File: src/rtl/cpu_ctrl_pkg.sv
// Shared definitions for the pipeline hazard/interrupt control block:
// FSM state encoding, default peripheral base address and field widths.
package cpu_ctrl_pkg;

  localparam int unsigned REG_IDX_W = 5;
  localparam int unsigned ADDR_W    = 32;
  localparam int unsigned CNT_W     = 4;
  localparam int unsigned STALL_W   = 16;

  localparam logic [ADDR_W-1:0] PERIPH_BASE_DEF = 32'h4000_0000;

  typedef enum logic [1:0] {
    ST_RUN    = 2'd0,
    ST_MWAIT  = 2'd1,
    ST_IENTER = 2'd2
  } hcu_state_e;

endpackage

File: src/rtl/mem_wait_timer.sv
// Loadable down-counter timing the remaining peripheral wait cycles.
// Ports:
//   clk, rst_n   clock / async active-low reset
//   i_load       load i_load_val (has priority over decrement)
//   i_load_val   value to load
//   i_dec        decrement by one; ignored once the count is zero
//   o_zero       count is zero
module mem_wait_timer
  import cpu_ctrl_pkg::*;
(
  input  logic             clk,
  input  logic             rst_n,
  input  logic             i_load,
  input  logic [CNT_W-1:0] i_load_val,
  input  logic             i_dec,
  output logic             o_zero
);

  logic [CNT_W-1:0] r_cnt;

  // Count register; never wraps below zero.
  always_ff @(posedge clk or negedge rst_n) begin
    if (!rst_n) begin
      r_cnt <= '0;
    end else if (i_load) begin
      r_cnt <= i_load_val;
    end else if (i_dec && (r_cnt != '0)) begin
      r_cnt <= r_cnt - CNT_W'(1);
    end
  end

  assign o_zero = (r_cnt == '0);

endmodule

File: src/rtl/hazard_control_unit.sv
// Pipeline hazard control: load-use stalls, branch/jump squashes,
// peripheral-access freezes and interrupt entry sequencing.
// Ports:
//   sysclk, reset              clock / async active-low reset
//   ID_*, EX_*, MEM_*          stage information used for hazard detection
//   IRQ, Kernel_Mode, IRQ_Done interrupt request, mask and re-arm
//   PC_Write .. WB_Bubble      combinational pipeline register controls
//   IRQ_Take                   one-cycle interrupt-entry tag for ID
//   Stall_Cnt                  saturating count of cycles with PC frozen
module hazard_control_unit
  import cpu_ctrl_pkg::*;
#(
  parameter int unsigned       MEM_WAIT    = 2,
  parameter logic [ADDR_W-1:0] PERIPH_BASE = PERIPH_BASE_DEF
) (
  input  logic                 sysclk,
  input  logic                 reset,
  input  logic [REG_IDX_W-1:0] ID_Rs,
  input  logic [REG_IDX_W-1:0] ID_Rt,
  input  logic                 ID_UsesRt,
  input  logic                 ID_Jump,
  input  logic                 EX_MemRead,
  input  logic [REG_IDX_W-1:0] EX_Rt,
  input  logic                 EX_BranchTaken,
  input  logic                 MEM_MemAccess,
  input  logic [ADDR_W-1:0]    MEM_Addr,
  input  logic                 IRQ,
  input  logic                 Kernel_Mode,
  input  logic                 IRQ_Done,
  output logic                 PC_Write,
  output logic                 IF_ID_Write,
  output logic                 IF_Flush,
  output logic                 ID_Flush,
  output logic                 Pipe_Hold,
  output logic                 WB_Bubble,
  output logic                 IRQ_Take,
  output logic [STALL_W-1:0]   Stall_Cnt
);

  localparam bit               WAIT_EN   = (MEM_WAIT != 0);
  // The detection cycle in RUN counts as the first wait cycle.
  localparam logic [CNT_W-1:0] WAIT_LOAD = WAIT_EN ? CNT_W'(MEM_WAIT - 1) : '0;

  hcu_state_e         r_state, w_next_state;
  logic               r_irq_busy;
  logic [STALL_W-1:0] r_stall_cnt;
  logic               w_mem_hit, w_lu, w_cnt_zero, w_cnt_load, w_cnt_dec;

  assign w_mem_hit = WAIT_EN && MEM_MemAccess && (MEM_Addr >= PERIPH_BASE);
  assign w_lu      = EX_MemRead && (EX_Rt != '0) &&
                     ((EX_Rt == ID_Rs) || (ID_UsesRt && (EX_Rt == ID_Rt)));

  mem_wait_timer u_mem_wait_timer (
    .clk        (sysclk),
    .rst_n      (reset),
    .i_load     (w_cnt_load),
    .i_load_val (WAIT_LOAD),
    .i_dec      (w_cnt_dec),
    .o_zero     (w_cnt_zero)
  );

  // State register.
  always_ff @(posedge sysclk or negedge reset) begin
    if (!reset) r_state <= ST_RUN;
    else        r_state <= w_next_state;
  end

  // Next state and pipeline controls.
  always_comb begin
    w_next_state = r_state;
    PC_Write     = 1'b1;
    IF_ID_Write  = 1'b1;
    IF_Flush     = 1'b0;
    ID_Flush     = 1'b0;
    Pipe_Hold    = 1'b0;
    WB_Bubble    = 1'b0;
    IRQ_Take     = 1'b0;
    w_cnt_load   = 1'b0;
    w_cnt_dec    = 1'b0;
    case (r_state)
      ST_RUN: begin
        if (w_mem_hit) begin
          PC_Write     = 1'b0;
          IF_ID_Write  = 1'b0;
          Pipe_Hold    = 1'b1;
          WB_Bubble    = 1'b1;
          w_cnt_load   = 1'b1;
          w_next_state = ST_MWAIT;
        end else if (EX_BranchTaken) begin
          IF_Flush = 1'b1;
          ID_Flush = 1'b1;
        end else if (w_lu) begin
          PC_Write    = 1'b0;
          IF_ID_Write = 1'b0;
          ID_Flush    = 1'b1;
        end else if (ID_Jump) begin
          IF_Flush = 1'b1;
        end else if (IRQ && !Kernel_Mode && !r_irq_busy) begin
          w_next_state = ST_IENTER;
        end
      end
      ST_MWAIT: begin
        // Hazard inputs are ignored while the pipeline is frozen.
        if (!w_cnt_zero) begin
          PC_Write    = 1'b0;
          IF_ID_Write = 1'b0;
          Pipe_Hold   = 1'b1;
          WB_Bubble   = 1'b1;
          w_cnt_dec   = 1'b1;
        end else begin
          w_next_state = ST_RUN;
        end
      end
      ST_IENTER: begin
        IRQ_Take     = 1'b1;
        IF_Flush     = 1'b1;
        w_next_state = ST_RUN;
      end
      default: w_next_state = ST_RUN;
    endcase
  end

  // Interrupt re-arm flag; a set in IENTER beats a coincident IRQ_Done.
  always_ff @(posedge sysclk or negedge reset) begin
    if (!reset)                    r_irq_busy <= 1'b0;
    else if (r_state == ST_IENTER) r_irq_busy <= 1'b1;
    else if (IRQ_Done)             r_irq_busy <= 1'b0;
  end

  // Saturating stall-cycle counter.
  always_ff @(posedge sysclk or negedge reset) begin
    if (!reset)                                  r_stall_cnt <= '0;
    else if (!PC_Write && (r_stall_cnt != '1))   r_stall_cnt <= r_stall_cnt + STALL_W'(1);
  end

  assign Stall_Cnt = r_stall_cnt;

endmodule

File: config.mk
export PLATFORM = asap7
export DESIGN_NAME = hazard_control_unit
export DESIGN_NICKNAME = d
export VERILOG_FILES = /design/src/rtl/cpu_ctrl_pkg.sv /design/src/rtl/mem_wait_timer.sv /design/src/rtl/hazard_control_unit.sv
export SDC_FILE = /design/constraint.sdc
export NUM_CORES = 1
export LEC_CHECK = 0
export BUFFER_PORTS_ARGS = -buffer_cell BUFx2_ASAP7_75t_R
export CORE_MARGIN = 2
export CORE_UTILIZATION = 40
export CORNER = BC
export DETAILED_ROUTE_END_ITERATION = 12
export PLACE_DENSITY = 0.73
export RECOVER_POWER = 25
export SYNTH_ARGS = -nofsm -noshare
export SYNTH_HDL_FRONTEND = slang
export SYNTH_HIERARCHICAL = 1
export SYNTH_MINIMUM_KEEP_SIZE = 0
export SYNTH_SLANG_ARGS = --single-unit
File: constraint.sdc
# times in ps, capacitances in fF
create_clock -name sysclk -period 300 [get_ports sysclk]
set_input_delay 15 -clock sysclk [delete_from_list [all_inputs] [get_ports sysclk]]
set_output_delay 15 -clock sysclk [all_outputs]
set_load 0.5 [all_outputs]
File: asap7_excerpts/config.mk
# Some lines of asap7/config.mk
# The design's config.mk overrides what is set with ?=.
export DONT_USE_CELLS          = *x1p*_ASAP7* *xp*_ASAP7*
export DONT_USE_CELLS          += SDF* ICG*
export IO_PLACER_H             ?= M4
export IO_PLACER_V             ?= M5
export MIN_ROUTING_LAYER       ?= M2
export MIN_CLK_ROUTING_LAYER   ?= M4
export MAX_ROUTING_LAYER       ?= M7
File: asap7_excerpts/tech.lef
# Some lines of asap7/lef/asap7_tech_1x_201209.lef
LAYER M1
  TYPE ROUTING ;
  DIRECTION VERTICAL ;
  PITCH 0.036 ;
  WIDTH 0.018 ;
END M1
LAYER M2
  TYPE ROUTING ;
  DIRECTION HORIZONTAL ;
  WIDTH 0.018 ;
  PITCH 0.045 0.036 ;
END M2
LAYER M3
  TYPE ROUTING ;
  DIRECTION VERTICAL ;
  PITCH 0.036 ;
  WIDTH 0.018 ;
END M3
LAYER M4
  TYPE ROUTING ;
  DIRECTION HORIZONTAL ;
  PITCH 0.048 ;
  WIDTH 0.024 ;
END M4
LAYER M5
  TYPE ROUTING ;
  DIRECTION VERTICAL ;
  PITCH 0.048 ;
  WIDTH 0.024 ;
END M5
LAYER M6
  TYPE ROUTING ;
  DIRECTION HORIZONTAL ;
  PITCH 0.064 ;
  WIDTH 0.032 ;
END M6
LAYER M7
  TYPE ROUTING ;
  DIRECTION VERTICAL ;
  PITCH 0.064 ;
  WIDTH 0.032 ;
  TYPE ROUTING ;
  DIRECTION VERTICAL ;
END M7
# Some lines of asap7/lef/asap7sc7p5t_28_R_1x_220121a.lef
SITE asap7sc7p5t
  CLASS CORE ;
  SIZE 0.054 BY 0.270 ;
END asap7sc7p5t
File: asap7_excerpts/setRC.tcl
# Some lines of asap7/setRC.tcl
# Resistance in kohm and capacitance in fF, per um of wire. Final timing uses extracted values instead.
set_layer_rc -layer M2 -resistance 4.62311E-02 -capacitance 1.84542E-01
set_layer_rc -layer M3 -resistance 3.63251E-02 -capacitance 1.53955E-01
set_layer_rc -layer M4 -resistance 2.03083E-02 -capacitance 1.89434E-01
set_layer_rc -layer M5 -resistance 1.93005E-02 -capacitance 1.71593E-01
set_layer_rc -layer M6 -resistance 1.18619E-02 -capacitance 1.76146E-01
set_layer_rc -layer M7 -resistance 1.25311E-02 -capacitance 1.47030E-01
set_wire_rc -signal -resistance 3.23151E-02 -capacitance 1.73323E-01
set_wire_rc -clock -resistance 5.13971E-02 -capacitance 1.44549E-01
File: asap7_excerpts/cells.lib
/* Parts of the Liberty data used for synthesis and timing (excerpt, values as in the source). It
   holds, for a selection of cell families, the type with the most instances after synthesis of run
   1. It also covers part of the worst setup path after synthesis of run 1. Some of that path's arcs
   have their delay table, with only the index points near the path's slews and loads. Further
   tables are examples, with their first few index points only. All files have the units and
   conditions of the first. Other cells, attributes and tables are omitted. */
/* asap7/lib/NLDM/asap7sc7p5t_AO_RVT_FF_nldm_211120.lib.gz */
library (asap7sc7p5t_AO_RVT_FF_nldm_211120) {
  delay_model : table_lookup;
  capacitive_load_unit (1,ff);
  leakage_power_unit : "1pW";
  time_unit : "1ps";
  voltage_unit : "1V";
  nom_temperature : 0;
  nom_voltage : 0.77;
  operating_conditions (PVT_0P77V_0C) {
    process : 1;
    temperature : 0;
    voltage : 0.77;
  }
  lu_table_template (delay_template_7x7_x1) {
    variable_1 : input_net_transition;
    variable_2 : total_output_net_capacitance;
  }
  cell (AO21x2_ASAP7_75t_R) {
    area : 0.10206;
    pin (Y) {
      direction : output;
      function : "(A1 * A2) + (B)";
      max_capacitance : 92.16;
      timing () {
        related_pin : "A2";
        timing_sense : positive_unate;
        timing_type : combinational;
        cell_fall (delay_template_7x7_x1) {
          index_1 ("5, 10");
          index_2 ("2.88, 5.76, 11.52");
          values ( \
            "19.2061, 23.3113, 30.533", \
            "20.5338, 24.6547, 31.8668" \
          );
        }
      }
    }
    pin (A1) {
      direction : input;
      capacitance : 0.619635;
    }
    pin (A2) {
      direction : input;
      capacitance : 0.635558;
    }
    pin (B) {
      direction : input;
      capacitance : 0.635811;
    }
  }
}
/* asap7/lib/NLDM/asap7sc7p5t_INVBUF_RVT_FF_nldm_220122.lib.gz */
library (asap7sc7p5t_INVBUF_RVT_FF_nldm_211120) {
  lu_table_template (delay_template_7x7_x1) {
    variable_1 : input_net_transition;
    variable_2 : total_output_net_capacitance;
  }
  cell (BUFx6f_ASAP7_75t_R) {
    area : 0.1458;
    pin (Y) {
      direction : output;
      function : "A";
      max_capacitance : 184.32;
      timing () {
        related_pin : "A";
        timing_sense : positive_unate;
        timing_type : combinational;
        cell_fall (delay_template_7x7_x1) {
          index_1 ("10, 20, 40");
          index_2 ("5.76, 11.52, 23.04");
          values ( \
            "14.9841, 17.745, 22.5971", \
            "18.0847, 20.795, 25.6444", \
            "22.59, 25.426, 30.38" \
          );
        }
      }
    }
    pin (A) {
      direction : input;
      capacitance : 1.33316;
    }
  }
  cell (INVx1_ASAP7_75t_R) {
    area : 0.04374;
    leakage_power () {
      value : 32.6162;
    }
    pin (Y) {
      direction : output;
      function : "!A";
      max_capacitance : 46.08;
    }
    pin (A) {
      direction : input;
      capacitance : 0.683716;
    }
  }
}
/* asap7/lib/NLDM/asap7sc7p5t_OA_RVT_FF_nldm_211120.lib.gz */
library (asap7sc7p5t_OA_RVT_FF_nldm_211120) {
  lu_table_template (delay_template_7x7_x1) {
    variable_1 : input_net_transition;
    variable_2 : total_output_net_capacitance;
  }
  cell (OA211x2_ASAP7_75t_R) {
    area : 0.11664;
    pin (Y) {
      direction : output;
      function : "(A1 * B * C) + (A2 * B * C)";
      max_capacitance : 92.16;
      timing () {
        related_pin : "A1";
        timing_sense : positive_unate;
        timing_type : combinational;
        cell_fall (delay_template_7x7_x1) {
          index_1 ("5, 10, 20");
          index_2 ("1.44, 2.88");
          values ( \
            "22.3442, 25.1284", \
            "23.382, 26.1797", \
            "25.5373, 28.3181" \
          );
        }
      }
    }
    pin (A1) {
      direction : input;
      capacitance : 0.541166;
    }
    pin (A2) {
      direction : input;
      capacitance : 0.570419;
    }
    pin (B) {
      direction : input;
      capacitance : 0.437017;
    }
    pin (C) {
      direction : input;
      capacitance : 0.447261;
    }
  }
}
/* asap7/lib/NLDM/asap7sc7p5t_SIMPLE_RVT_FF_nldm_211120.lib.gz */
library (asap7sc7p5t_SIMPLE_RVT_FF_nldm_250407) {
  lu_table_template (delay_template_7x7) {
    variable_1 : input_net_transition;
    variable_2 : total_output_net_capacitance;
  }
  cell (AND3x2_ASAP7_75t_R) {
    area : 0.10206;
    pin (Y) {
      direction : output;
      function : "(A * B * C)";
      max_capacitance : 92.16;
      timing () {
        related_pin : "C";
        timing_sense : positive_unate;
        timing_type : combinational;
        cell_fall (delay_template_7x7) {
          index_1 ("5, 10");
          index_2 ("1.44, 2.88");
          values ( \
            "13.1338, 15.2737", \
            "14.8486, 16.9892" \
          );
        }
      }
    }
    pin (A) {
      direction : input;
      capacitance : 0.654126;
    }
    pin (B) {
      direction : input;
      capacitance : 0.612335;
    }
    pin (C) {
      direction : input;
      capacitance : 0.645518;
    }
  }
  cell (OR4x2_ASAP7_75t_R) {
    area : 0.11664;
    pin (Y) {
      direction : output;
      function : "(A) + (B) + (C) + (D)";
      max_capacitance : 92.16;
      timing () {
        related_pin : "B";
        timing_sense : positive_unate;
        timing_type : combinational;
        cell_fall (delay_template_7x7) {
          index_1 ("10, 20, 40");
          index_2 ("1.44, 2.88, 5.76, 11.52");
          values ( \
            "30.8259, 34.1029, 39.3493, 47.9398", \
            "32.9434, 36.2135, 41.4584, 50.0531", \
            "37.3771, 40.6596, 45.8911, 54.5205" \
          );
        }
      }
    }
    pin (A) {
      direction : input;
      capacitance : 0.656953;
    }
    pin (B) {
      direction : input;
      capacitance : 0.61397;
    }
    pin (C) {
      direction : input;
      capacitance : 0.611683;
    }
    pin (D) {
      direction : input;
      capacitance : 0.629715;
    }
  }
  cell (XNOR2x1_ASAP7_75t_R) {
    area : 0.17496;
    pin (Y) {
      direction : output;
      function : "(A * B) + (!A * !B)";
      max_capacitance : 46.08;
      timing () {
        related_pin : "B";
        timing_sense : non_unate;
        timing_type : combinational;
        cell_rise (delay_template_7x7) {
          index_1 ("5, 10");
          index_2 ("0.72, 1.44");
          values ( \
            "7.48955, 9.42992", \
            "8.69749, 10.626" \
          );
        }
      }
    }
    pin (A) {
      direction : input;
      capacitance : 1.68122;
    }
    pin (B) {
      direction : input;
      capacitance : 1.69924;
    }
  }
  cell (XNOR2x2_ASAP7_75t_R) {
    area : 0.16038;
    cell_leakage_power : 154.365;
    leakage_power () {
      value : 154.365;
    }
    pin (Y) {
      direction : output;
      function : "(A * B) + (!A * !B)";
      max_capacitance : 92.16;
    }
    pin (A) {
      direction : input;
      capacitance : 1.08224;
    }
    pin (B) {
      direction : input;
      capacitance : 1.01434;
    }
  }
}
/* asap7/lib/NLDM/asap7sc7p5t_SEQ_RVT_FF_nldm_220123.lib */
library (asap7sc7p5t_SEQ_RVT_FF_nldm_220123) {
  lu_table_template (delay_template_7x7) {
    variable_1 : input_net_transition;
    variable_2 : total_output_net_capacitance;
  }
  power_lut_template (passive_power_template_7x1) {
    variable_1 : input_transition_time;
  }
  cell (DFFASRHQNx1_ASAP7_75t_R) {
    area : 0.37908;
    leakage_power () {
      value : 190.671;
    }
    pin (QN) {
      direction : output;
      function : "IQN";
      max_capacitance : 46.08;
      timing () {
        related_pin : "CLK";
        timing_sense : non_unate;
        timing_type : rising_edge;
        cell_fall (delay_template_7x7) {
          index_1 ("5, 10");
          index_2 ("1.44, 2.88, 5.76");
          values ( \
            "40.4407, 46.7566, 56.3899", \
            "41.9779, 48.2945, 57.9249" \
          );
        }
      }
    }
    pin (CLK) {
      direction : input;
      capacitance : 0.503152;
      internal_power () {
        when : "(!D * !RESETN * !SETN * !QN)";
        rise_power (passive_power_template_7x1) {
          index_1 ("5, 10");
          values ( \
            "0.3345, 0.32966" \
          );
        }
      }
    }
    pin (D) {
      direction : input;
      capacitance : 0.623429;
    }
    pin (RESETN) {
      direction : input;
      capacitance : 0.802909;
    }
    pin (SETN) {
      direction : input;
      capacitance : 1.16446;
    }
    ff (IQN,IQNN) {
      clear : "!SETN";
      clocked_on : "CLK";
      next_state : "!D";
      preset : "!RESETN";
    }
  }
}
**Word-level counts from Yosys, hierarchy flattened**

Index checks and enable logic that the tools add are counted.

- Register bits after elaboration: 23
- Latch bits: 0
- RAM bits: 0
- Memory bits (read-only): 0
- Input bits: 57
- Output and inout port bits: 23
- Logic and storage cells: 67
- Memories: 0

- Add/sub/neg operators: 2
- Multiply operators: 0
- Divide/modulo/power cells: 0
- Order comparisons: 1
- Equality and inequality tests: 10
- Shift-type cells: 0
- Muxes and demuxes: 31
- Bitwise operators: 0
- Reductions and logical operators: 19

Operators with widths:

| cell | number |
|---|---|
| $ge A32 B31 Y1 const B | 1 |
| $mux W1 | 19 |
| $add A16 B1 Y16 const B | 1 |
| $ne A16 B16 Y1 const B | 1 |
| $mux W2 | 6 |
| $ne A3 B3 Y1 const B | 4 |
| $eq A5 B5 Y1 | 2 |
| $logic_and A1 B1 Y1 | 8 |
| $mux W4 | 2 |
| $pmux W1 S2 | 3 |
| $reduce_and A5 Y1 | 1 |
| $reduce_bool A5 Y1 | 1 |
| $logic_not A4 Y1 | 1 |
| $pmux W2 S2 | 1 |
| $reduce_bool A2 Y1 | 2 |
| $reduce_bool A4 Y1 | 1 |
| $sub A4 B1 Y4 const B | 1 |
| $logic_not A1 Y1 | 3 |
| $eq A2 B1 Y1 const B | 1 |
| $eq A2 B2 Y1 const B | 1 |
| $logic_not A2 Y1 | 1 |
| $ne A2 B2 Y1 const B | 1 |
| $logic_or A1 B1 Y1 | 1 |

**Longest topological paths before layout**

Gate-level depths: netlist of run 1.

- Depth after elaboration: 10
- Mapped depth: 9
- Gate-level depth less buffers: 7

**By module**

The synthesis of run 1 kept the hierarchy.

By module, submodules not included:

| module | times used | cells an instance | area an instance (sq um) |
|---|---|---|---|
| hazard_control_unit | 1 | 131 | 18.371 |
| mem_wait_timer | 1 | 26 | 3.747 |

**Worst setup path after synthesis of run 1**

OpenSTA, ideal clock, no wires.

- Path type: flip-flop to flip-flop
- From: register r_stall_cnt[1] (netlist: Stall_Cnt[1])
- To: register r_stall_cnt[3] (netlist: Stall_Cnt[3])
- Library setup time: 15.4 ps
- Arrival time: 215.0 ps
- Required time: 284.6 ps
- Slack: 69.6 ps
- Stages on the path, launching flop included: 8
- Path buffers: 1
- Path through: DFFASRHQNx1 > OR5x1 > OR4x2 > OA211x2 > AO21x2 > BUFx6f > AND3x2 > XNOR2x1

- Word-level cells in the longest chain between the ends: 2

Ends and longest elaborated chain:

| element | RTL line | text |
|---|---|---|
| from (decl) | hazard_control_unit.sv:46 | `logic [STALL_W-1:0] r_stall_cnt;` |
| from (signal assigned) | hazard_control_unit.sv:133 | `else if (!PC_Write && (r_stall_cnt != '1)) r_stall_cnt <= r_stall_cnt + STALL_W'(1);` |
| parallel branches: the longest is 2 deep, another holds $add A16 B1 Y16 | -- |  |

Parallel ways; which one is timed is not known.
A chain may end at the register's enable or synchronous reset.

**Worst setup path after layout of run 1**

- From: register r_stall_cnt[1] (netlist: Stall_Cnt[1])
- To: register r_stall_cnt[13] (netlist: Stall_Cnt[13])

Same word-level chain as after synthesis.

**Use of the excerpt's cells after synthesis of run 1**

Cells by type:

| library cell | number | area of all instances (sq um) |
|---|---|---|
| INVx1 | 26 | 1.137 |
| DFFASRHQNx1 | 23 | 8.719 |
| XNOR2x2 | 14 | 2.245 |
| XNOR2x1 | 8 | 1.400 |
| OA211x2 | 2 | 0.233 |
| OR4x2 | 2 | 0.233 |
| BUFx6f | 1 | 0.146 |
| AND3x2 | 1 | 0.102 |
| AO21x2 | 1 | 0.102 |
| types not in the excerpt (24) | 79 | 7.800 |
| total | 157 | 22.118 |

**Cell delays on the worst setup path before layout of run 1**

OpenSTA, ideal clock, no wires.

- Path type: flip-flop to flip-flop
- Launch clock arrival: 0.0 ps

Arcs:

| library cell | timing arc | edge in and out | slew at the input (ps) | load capacitance (fF) | cell delay (ps) | arrival at the output (ps) |
|---|---|---|---|---|---|---|
| DFFASRHQNx1 | CLK -> QN | rise -> fall | 0.0 | 3.99 | 48.9 | 48.9 |
| OR5x1 | B -> Y | fall -> fall | 32.1 | 3.03 | 41.9 | 90.8 |
| OR4x2 | B -> Y | fall -> fall | 23.6 | 3.53 | 38.2 | 129.0 |
| OA211x2 | A1 -> Y | fall -> fall | 17.7 | 0.64 | 23.5 | 152.5 |
| AO21x2 | A2 -> Y | fall -> fall | 9.2 | 3.18 | 20.8 | 173.3 |
| BUFx6f | A -> Y | fall -> fall | 12.5 | 7.42 | 16.5 | 189.8 |
| AND3x2 | C -> Y | fall -> fall | 9.8 | 2.79 | 16.8 | 206.6 |
| XNOR2x1 | B -> Y | fall -> rise | 10.0 | 0.62 | 8.4 | 215.0 |

- Arrival time: 215.0 ps
- Required time: 284.6 ps
- Slack: 69.6 ps

==> metrics, run 1 <==
crit-path max FO=13; reg2reg setup slack=46 ps; height of the die=11.44 µm; commonest non-fill, non-tap cell in the layout=BUFx2; FF+latch count, synth=23; first-pass GRT wire length=715 µm; Final Hold Fails=0; CTS Buf Count=3; Setup CP Type=reg -> reg; htree depth=1; P&R area growth vs syn=28.74%; post-synth top area cell=DFFASRHQNx1; RSZ-0062 raised after global routing=no; Reg2Reg Capture Point=Stall_Cnt[13]; # nets final=just under 300; dpl ws=50.78 ps; drt initial violations=51; Pwr Total=about 0.66 mW; Routed WL=between 400 and 500 µm; Routed Antenna Nets=0; worst skew pair latency=35 ps; Residual DRC=0; die area=about 130 µm²; Critical Path RT=between 300 and 400 ps; DR pass1 iterations=4; area of the core=51.55 µm²; max-cap viol count=0; Max Root-Sink Buffers=2; Synth area leaders=DFFASRHQNx1 (39%), XNOR2x2 (10%), XNOR2x1 (6.3%), INVx1 (5.1%), NOR2x1 (4.4%); diode count=0; CP startpoint=Stall_Cnt[1]; Worst Path Arrival=277 ps; pwr dens=23200 mW/mm²; Sink Count=23; mapped cell area=about 22 µm²; minimum hold slack=2.593 ps; Worst Hold Class=in -> reg; Global Route Usage Sum=4.066%; Unique masters post-synth=33; Final WS setup=~46 ps; Gate Count Post-Synth=157; # Post-CTS Setup Buffers=0; RePlAce Congestion=0.5395; most frequent cells in the layout=BUFx2 (58), INVx1 (26), TIEHIx1 (24); final setup fails=0; largest net degree at the start of global routing=24; number of cell rows=26; Max Fclk=3.940 GHz; global route overflow=0; via count=roughly 1600; Worst VDD drop=3659 µV; startpoint types=register; post-route setup TNS=0 ps; crit path capture=Stall_Cnt[13]; DP HPWL=368.3 µm; P_leak=15.37 nW; reg2reg start=Stall_Cnt[1]; vias per cell=5.444; Worst Hold Launch=MEM_MemAccess; vias in the first global route=1498; Worst setup EP type=register; Synth top area share=39.42%; Buffers on Ports=49; wire length per cell=1.524 µm; post-layout min period=approximately 250 ps; sequential share of the synthesized area=39.42%; Yosys warning count=33; worst-case reg-to-reg path depth=6; Max Clock Skew=2.889 ps; num ports=80; final slew viol count=0; share of cells above drive strength 1=45.73%; status=complete, no violations; Worst-path clk slew=between 20 and 30 ps; CTS tree=built; Final Util=55.23%; synthesized area per cell=0.1409 µm²; starting density of the core=42.90%; Least-Margin Pin Slew=72.30 ps; Final Cycle Share=84.60%; die width=11.44 µm; CTS root buffer=BUFx2; normalized max-slew margin=77.40%
how the worst min path moves through the flow:
stage                    to  slack (ps)  cells after the start
3_3_place_gp     r_state[1]          26                      2
4_1_cts          r_state[0]           2                      3
6_report         r_state[0]           3                      3
3_5_place_dp     r_state[1]          26                      2
2_1_floorplan  Stall_Cnt[0]          -2                      0
5_1_grt          r_state[0]           2                      3
what timing repair did:
action	in CTS	in global routing
gates resized for setup	0	0
hold buffers	5	0
endpoints found under the hold margin	25	0
cell type report:
class,instances,area [µm²]
Clock buffer,4,0.2916
Multi-Input combinational cell,98,11.58
Tap cell,52,1.516
Sequential cell,23,8.719
Tie cell,27,1.181
Inverter,28,1.254
Fill cell,293,23.08
Timing Repair Buffer,54,3.937
routing by layer:
layer	part of all wire (%)	global-route usage, %	wire, µm	up-vias
M2	37	8.016	162	808
M6	0	0	0	0
M1	-	-	-	626
M4	17	3.313	73	21
M5	3.7	1.471	16	0
M3	42	7.298	184	102
M7	0	0	0	-
synthesized netlist by cell type:
cell type    number
OR3x4             2
TIELOx1           1
AND3x1            8
XNOR2x1           8
NAND2x1           3
AO22x1            2
BUFx6f            1
XNOR2x2          14
TIEHIx1           2
OR2x2             3
OR4x2             2
AOI211x1          1
OA21x2            5
AO222x2           1
AND5x1            1
AO21x2            1
INVx1            26
OR3x1             1
OR4x1             3
AND2x4            1
AND4x1            2
NOR2x1           11
AOI21x1           3
AND2x2            8
OR5x1             2
OA211x2           2
AND4x2            5
OA31x2            2
INVx2             2
AO21x1            6
DFFASRHQNx1      23
BUFx2             4
AND3x2            1
flip-flops by register name, indices dropped and copies added (netlist names):
register / cells
Stall_Cnt: 16
r_irq_busy: 1
r_state: 2
u_mem_wait_timer/r_cnt: 4
report_power, final:
group          internal (mW)  switching [mW]
Sequential             0.190          0.0698
Clock                 0.0179          0.0336
Combinational          0.199           0.150
Total                  0.407           0.253
through the flow:
| stage | instance area, µm² | std cells |
|---|---|---|
| 2_1_floorplan | 23.17 | 181 |
| 3_3_place_gp | 27.82 | 277 |
| 3_5_place_dp | 27.82 | 277 |
| 4_1_cts | 28.47 | 286 |
| 5_1_grt | 28.47 | 286 |
| 6_report | 28.47 | 286 |
cell families (layout without fill, tap and decap cells):
family / count (synthesis) / in the layout / synth area share (%)
buffers and inverters: 33 / 86 / 7.647
other: 3 / 27 / 0.5933
xor gates and xnor gates: 22 / 22 / 16.48
AOI/OAI and AO/OA: 23 / 23 / 12.52
and+or+nand+nor: 53 / 53 / 23.34
DFF: 23 / 23 / 39.42
critical path: stages (launching register included):
cell,delay [ps]
DFFASRHQNx1,58
OR5x1,45
OR4x2,41
OA211x2,25
AO21x2,30
AND4x2,22
XNOR2x2,20
No activity file was read; power rests on OpenSTA's default activity.
==> run 2: changes to the inputs <==
--- a/config.mk
+++ b/config.mk
@@ -5,12 +5,13 @@
 export SDC_FILE = /design/constraint.sdc
 export NUM_CORES = 1
 export LEC_CHECK = 0
+export ABC_AREA = 1
 export BUFFER_PORTS_ARGS = -buffer_cell BUFx2_ASAP7_75t_R
 export CORE_MARGIN = 2
 export CORE_UTILIZATION = 40
 export CORNER = BC
 export DETAILED_ROUTE_END_ITERATION = 12
-export PLACE_DENSITY = 0.73
+export PLACE_DENSITY = 0.72
 export RECOVER_POWER = 25
 export SYNTH_ARGS = -nofsm -noshare
 export SYNTH_HDL_FRONTEND = slang
==> constraint.sdc (replaced) <==
# times in ps, capacitances in fF
create_clock -name sysclk -period 220 [get_ports sysclk]
set_input_delay 11 -clock sysclk [delete_from_list [all_inputs] [get_ports sysclk]]
set_output_delay 11 -clock sysclk [all_outputs]
set_load 0.5 [all_outputs]
==> metrics, run 2 <==
number of cell rows=31 (+19%); Worst setup EP type=register; Layout fillers=382 (+30%); P_int=0.5366 mW (+32%); FF/Latch Area=8.719 µm² (unchanged); xor/xnor share of the synthesized area=14.97% (-1.5 points); cell with the most instances after synthesis=OAI21x1; FF+latch count, synth=23 (unchanged); Global Route Usage Sum=4.380% (+0.31 points); die width=12.66 µm (+11%); diode count=0 (unchanged); synthesized area per cell=0.1428 µm² (+1.4%); Final Hold Fails=0 (unchanged); crit-path max FO=6 (-7); Final Cycle Share=96.84% (+12 points); DR pass1 iterations=2 (-2); Max Root-Sink Buffers=2 (unchanged); area of the multi-input gates=18.79 µm² (+62%); height of the die=12.66 µm (+11%); post-synth top area cell=DFFASRHQNx1; predominant post-synthesis flop cell=DFFASRHQNx1; P&R area growth vs syn=28.39%; Yosys warning count=33 (unchanged); max-cap viol count=0 (unchanged); mapped cell area=29.99 µm² (+36%); most frequent cells in the layout=BUFx2 (60), OAI21x1 (41), INVx1 (27); CTS Buf Count=3 (unchanged); Simple-Gate Fraction of Synth Area=27.22% (+3.9 points); Switching Share=44.60% (+6.3 points); Gate Count Post-Synth=210 (+34%); CTS root buffer=BUFx2; cell repeated most along the worst path=NAND3x2; adder-cell share of the synthesized area=0% (unchanged); post-synthesis compound-gate area fraction=20.03% (+7.5 points); Max Fclk=4.694 GHz (+19%); clock share of power=10.4% (+2.6 points); Setup CP Type=reg -> reg; Post-Layout Cell Count=369 (+29%); Sink Count=23 (unchanged); Placed Cells=350 (+26%); final setup fails=0 (unchanged); largest net degree at the start of global routing=24 (unchanged); post-layout min period=213.1 ps (-40.74 ps); drt initial violations=41 (-20%); Unique masters post-synth=29 (-12%); first-pass GRT wire length=945 µm (+32%); Routed WL=561 µm (+29%); worst skew pair latency=37 ps (+2 ps); asr flop ratio synth=100.0% (unchanged); sequential share of the synthesized area=29.07% (-10 points); DP HPWL=478 µm (+30%); commonest non-fill, non-tap cell in the layout=BUFx2; share of cells above drive strength 1=46.58% (+0.85 points); via count=2046 (+31%); Switch Pwr=0.4319 mW (+71%); pwr dens=25150 mW/mm² (+8.4%); Buffers on Ports=49 (unchanged); post-route setup TNS=0 ps (unchanged); Worst Hold Class=in -> reg; vias in the first global route=2042 (+36%); CP max stage delay=59 ps (about the same); status=complete, no violations; num ports=80 (unchanged); sequential power share=23.8% (-16 points); # nets final=365 (+25%); Least-Margin Pin Slew=79.16 ps (+6.860 ps); startpoint types=register; area of the core=71.86 µm² (+39%); global route overflow=0 (unchanged); logic gate share of total power=65.8% (+13 points); Max Clock Skew=3.720 ps (+0.8308 ps); htree depth=1 (unchanged); starting density of the core=41.73% (-1.2 points); Routed Antenna Nets=0 (unchanged); Synth top area share=29.07% (-10 points); Slowest cell on crit path=DFFASRHQNx1; P_leak=21.69 nW (+41%); Residual DRC=0 (unchanged); normalized max-slew margin=75.26% (-2.1 points); top cells by count, synth=OAI21x1 (41), INVx1 (27), DFFASRHQNx1 (23); CTS tree=built; RSZ-0062 raised after global routing=no; wire length per cell=1.520 µm (-0.27%); largest family of logic cells by synthesized area=simple AND/OR/NAND/NOR gates; Worst Path Arrival=237 ps (-40 ps); die area=160.2 µm² (+23%); RePlAce Congestion=0.5472 (+1.4%); Critical Path RT=244 ps (-80 ps); Worst VDD drop=5892 µV (+61%); Largest register FFs=16 (unchanged); worst-path cell chain=INVx2 > NAND3x2 > NOR3x2 > NAND3x2 > NOR2x2 > NAND3x2 > NAND2x2 > BUFx6f > OAI21x1; final slew viol count=0 (unchanged); vias per cell=5.545 (+1.8%); Worst-path clk slew=31 ps (+4 ps); Synth area leaders=DFFASRHQNx1 (29%), OAI21x1 (16%), XOR2x2 (9.6%), XNOR2x2 (5.3%), NOR2x1 (4.4%)
-- run 2: changes by cell type in the layout (fill, tap and decap cells not counted), sizes merged, moves of 3 or more --
cell   previous run  this run
OR4               5         0
AND4              7         1
BUF              58        80
XNOR2            22        10
NOR2             11        17
AND3              9         4
XOR2              0        18
OR3               3         0
NAND3             0        10
NAND2             3        16
NOR3              0         6
INV              28        33
OAI21             0        41
-- run 2: cell type report --
cell class	count	share of cell area, %
clock buffer	4	1.174
inverter	33	4.051
multi-input combinational	144	48.81
sequential	23	22.64
tap	62	4.695
tie	27	3.067
timing repair buffer	76	15.56
-- run 2: path summary, 6_finish.rpt --
path / start / end / slack [ps] / depth (start not counted)
hold reg to reg: Stall_Cnt[15] / Stall_Cnt[15] / 47 / 1
max in group asynchronous: reset / Stall_Cnt[15] / 197 / 3
setup / recovery: Stall_Cnt[2] / Stall_Cnt[6] / 7 / 9
hold / removal: MEM_Addr[30] / r_state[0] / 2 / 3
setup reg to reg: Stall_Cnt[2] / Stall_Cnt[6] / 7 / 9
min in group asynchronous: reset / Stall_Cnt[7] / 2 / 3
-- run 2: kinds of logic (layout without fill, tap and decap cells) --
kind of cell,after synthesis,after routing
flops,23,23
buf+inv,40,113
compound gates,53,53
simple gates,63,63
xor+xnor,28,28
other cells,3,27
-- run 2: timing repair --
item,CTS,global route
gates cloned,0,0
resized for setup,0,1
setup endpoints to repair,2,13
hold buffers,8,0
pin swaps,1,3
endpoints found under the hold margin,26,0
setup buffers,2,5
-- run 2: layer usage --
| layer | GRT usage, % | routed length, µm |
|---|---|---|
| M6 | 0 | 0 |
| M7 | 0 | 0 |
| M4 | 1.342 | 43 |
| M5 | 2.200 | 40 |
| M3 | 9.061 | 274 |
| M2 | 8.693 | 202 |
-- run 2: worst max-delay path: cells and delay by family, from the launching register on --
family | cells | cell delay, ps
AND/OR/NAND/NOR | 6 | 92
buffers and inverters | 2 | 35
flip-flops | 1 | 59
AO/OA/AOI/OAI | 1 | 10
-- run 2: metrics by stage --
step | worst slack [ps] | total power [mW] | util, % | hold slack, ps | area [µm²]
after floorplan | 8.957 | 0.7361 | - | -5.904 | 31.04
after global placement | 8.006 | 0.8360 | 51.11 | 18.66 | 36.73
after detailed placement | 6.027 | 0.8425 | 51.11 | 19.22 | 36.73
after CTS | 0.6999 | 0.9564 | 52.79 | 1.977 | 37.94
after global routing | 0.2782 | 1.009 | 53.58 | 1.292 | 38.51
final | 6.947 | 0.9686 | 53.58 | 2.015 | 38.51
-- run 2: power groups by stage --
stage	Combinational, mW	Clock, mW	Sequential (mW)
global placement	0.599	0	0.237
finish	0.637	0.101	0.231
detailed placement	0.605	0	0.238
global route	0.671	0.105	0.234
floorplan	0.497	0	0.239
CTS	0.621	0.101	0.234
==> run 3: changes to the inputs <==
--- a/config.mk
+++ b/config.mk
@@ -12,7 +12,7 @@
 export CORNER = BC
 export DETAILED_ROUTE_END_ITERATION = 12
 export PLACE_DENSITY = 0.72
-export RECOVER_POWER = 25
+export RECOVER_POWER = 50
 export SYNTH_ARGS = -nofsm -noshare
 export SYNTH_HDL_FRONTEND = slang
 export SYNTH_HIERARCHICAL = 1
==> metrics, run 3 (same netlist as run 2, synthesis figures left out) <==
Buffers on Ports=49 (unchanged); die area=160.2 µm² (unchanged); Worst-path clk slew=31 ps (about the same); Worst VDD drop=5892 µV (unchanged); Worst setup EP type=register; Largest register FFs=16 (unchanged); Worst Path Arrival=237 ps (about the same); global route overflow=0 (unchanged); P_leak=21.67 nW (about the same); clock share of power=10.4% (about the same); wire length per cell=1.520 µm (unchanged); Residual DRC=0 (unchanged); Max Root-Sink Buffers=2 (unchanged); Worst Hold Launch=MEM_Addr[30]; cell repeated most along the worst path=NAND3x2; Final Cycle Share=96.84% (unchanged); final setup fails=0 (unchanged); Least-Margin Pin Slew=79.16 ps (unchanged); drt initial violations=41 (unchanged); via count=2046 (unchanged); Final Hold Fails=0 (unchanged); die width=12.66 µm (unchanged); crit path capture=Stall_Cnt[6]; final slew viol count=0 (unchanged); Max Clock Skew=3.720 ps (unchanged); Levels on crit path=9 (unchanged); CTS Buf Count=3 (unchanged); CP startpoint=Stall_Cnt[2]; Global Route Usage Sum=4.380% (unchanged); crit-path max FO=6 (unchanged); starting density of the core=41.73% (unchanged); CP max stage delay=59 ps (about the same); worst skew pair latency=37 ps (about the same); largest net degree at the start of global routing=24 (unchanged); sequential power share=23.8% (about the same); FF/Latch Area=8.719 µm² (unchanged); Layout fillers=383 (+0.26%); Max Fclk=4.694 GHz (unchanged); reg2reg setup slack=7 ps (about the same); area of the core=71.86 µm² (unchanged); CTS tree=built; worst-case reg-to-reg path depth=9 (unchanged); RSZ-0062 raised after global routing=no; buffer and inverter count on the worst path=2 (unchanged); htree depth=1 (unchanged); Routed Antenna Nets=0 (unchanged); DP HPWL=478 µm (unchanged); Routed WL=561 µm (unchanged); area of the multi-input gates=18.79 µm² (unchanged); commonest non-fill, non-tap cell in the layout=BUFx2; RePlAce Congestion=0.5472 (unchanged); CTS root buffer=BUFx2; share of cells above drive strength 1=46.25% (-0.33 points); Switch Pwr=0.4319 mW (unchanged); worst-path cell chain=INVx2 > NAND3x2 > NOR3x2 > NAND3x2 > NOR2x2 > NAND3x2 > NAND2x2 > BUFx6f > OAI21x1; post-layout min period=213.1 ps (unchanged); Setup CP Type=reg -> reg; Critical Path RT=244 ps (about the same); first-pass GRT wire length=945 µm (unchanged); logic gate share of total power=65.8% (about the same); post-route setup TNS=0 ps (unchanged); # nets final=365 (unchanged); normalized max-slew margin=75.26% (unchanged); Reg2Reg Capture Point=Stall_Cnt[6]; Slowest cell on crit path=DFFASRHQNx1; height of the die=12.66 µm (unchanged); pwr dens=25160 mW/mm² (about the same); Switching Share=44.60% (unchanged); reg2reg start=Stall_Cnt[2]; Worst Hold Class=in -> reg; Final Util=53.56% (about the same); diode count=0 (unchanged); Top Family by Delay on Critical Path=simple AND/OR/NAND/NOR gates; DR pass1 iterations=2 (unchanged); status=complete, no violations; P_int=0.5366 mW (unchanged); startpoint types=register; most frequent cells in the layout=BUFx2 (60), OAI21x1 (41), INVx1 (28); Sink Count=23 (unchanged); P&R area growth vs syn=28.34% (about the same); number of cell rows=31 (unchanged); max-cap viol count=0 (unchanged); num ports=80 (unchanged); vias per cell=5.545 (unchanged); vias in the first global route=2042 (unchanged); Pwr Total=0.9686 mW (unchanged)
run 3: changes by cell type in the layout (fill, tap and decap cells not counted):
cell / previous run / this run
INVx1: 27 / 28
INVx2: 5 / 4
run 3: worst min-delay path, stage by stage:
cell and delay [ps]:
BUFx2 10, OA21x2 18, AO21x1 15
run 3: layout make-up:
class / instances / share of cell area [%]
tie cells: 27 / 3.068
clock buffers: 4 / 1.174
repair buffers: 76 / 15.57
flip-flops and latches: 23 / 22.65
multi-input cells: 144 / 48.83
well taps: 62 / 4.697
inverters: 33 / 4.015
run 3: what timing repair did:
action | 4_1_cts | 5_1_grt
endpoints found under the hold margin | 26 | 0
hold buffers | 8 | 0
pin swaps | 1 | 3
setup endpoints to repair | 2 | 13
setup buffers | 2 | 5
resized for setup | 0 | 1
run 3: power groups by stage:
stage                     clock, mW  combinational, mW  sequential (mW)
after global placement            0              0.599            0.237
after floorplan                   0              0.497            0.239
final                         0.101              0.637            0.231
after detailed placement          0              0.605            0.238
after CTS                     0.101              0.621            0.234
after global routing          0.105              0.671            0.234
run 3: per-stage QoR:
step           worst slack, ps  std cells  hold slack (ps)  instance area (µm²)
2_1_floorplan            8.957        234           -5.904                31.04
3_5_place_dp             6.027        350            19.22                36.73
6_report                 6.947        369            2.015                38.49
5_1_grt                 0.2782        369            1.292                38.49
3_3_place_gp             8.006        350            18.66                36.73
4_1_cts                 0.6999        364            1.977                37.94
run 3: worst min-delay path by stage:
stage	slack, ps	cells past startpoint	to
3_5_place_dp	19	2	r_irq_busy
2_1_floorplan	-6	0	Stall_Cnt[0]
6_report	2	3	r_state[0]
4_1_cts	2	3	r_state[0]
3_3_place_gp	19	2	r_irq_busy
5_1_grt	1	3	r_state[0]
run 3: routing by layer:
metal	up-vias	share of wire [%]	track usage (%)	routed length (µm)
M1	820	-	-	-
M2	1109	36	8.693	202
M3	83	49	9.061	274
M4	34	7.7	1.342	43
M5	0	7.1	2.200	40
M6	0	0	0	0
M7	-	0	0	0
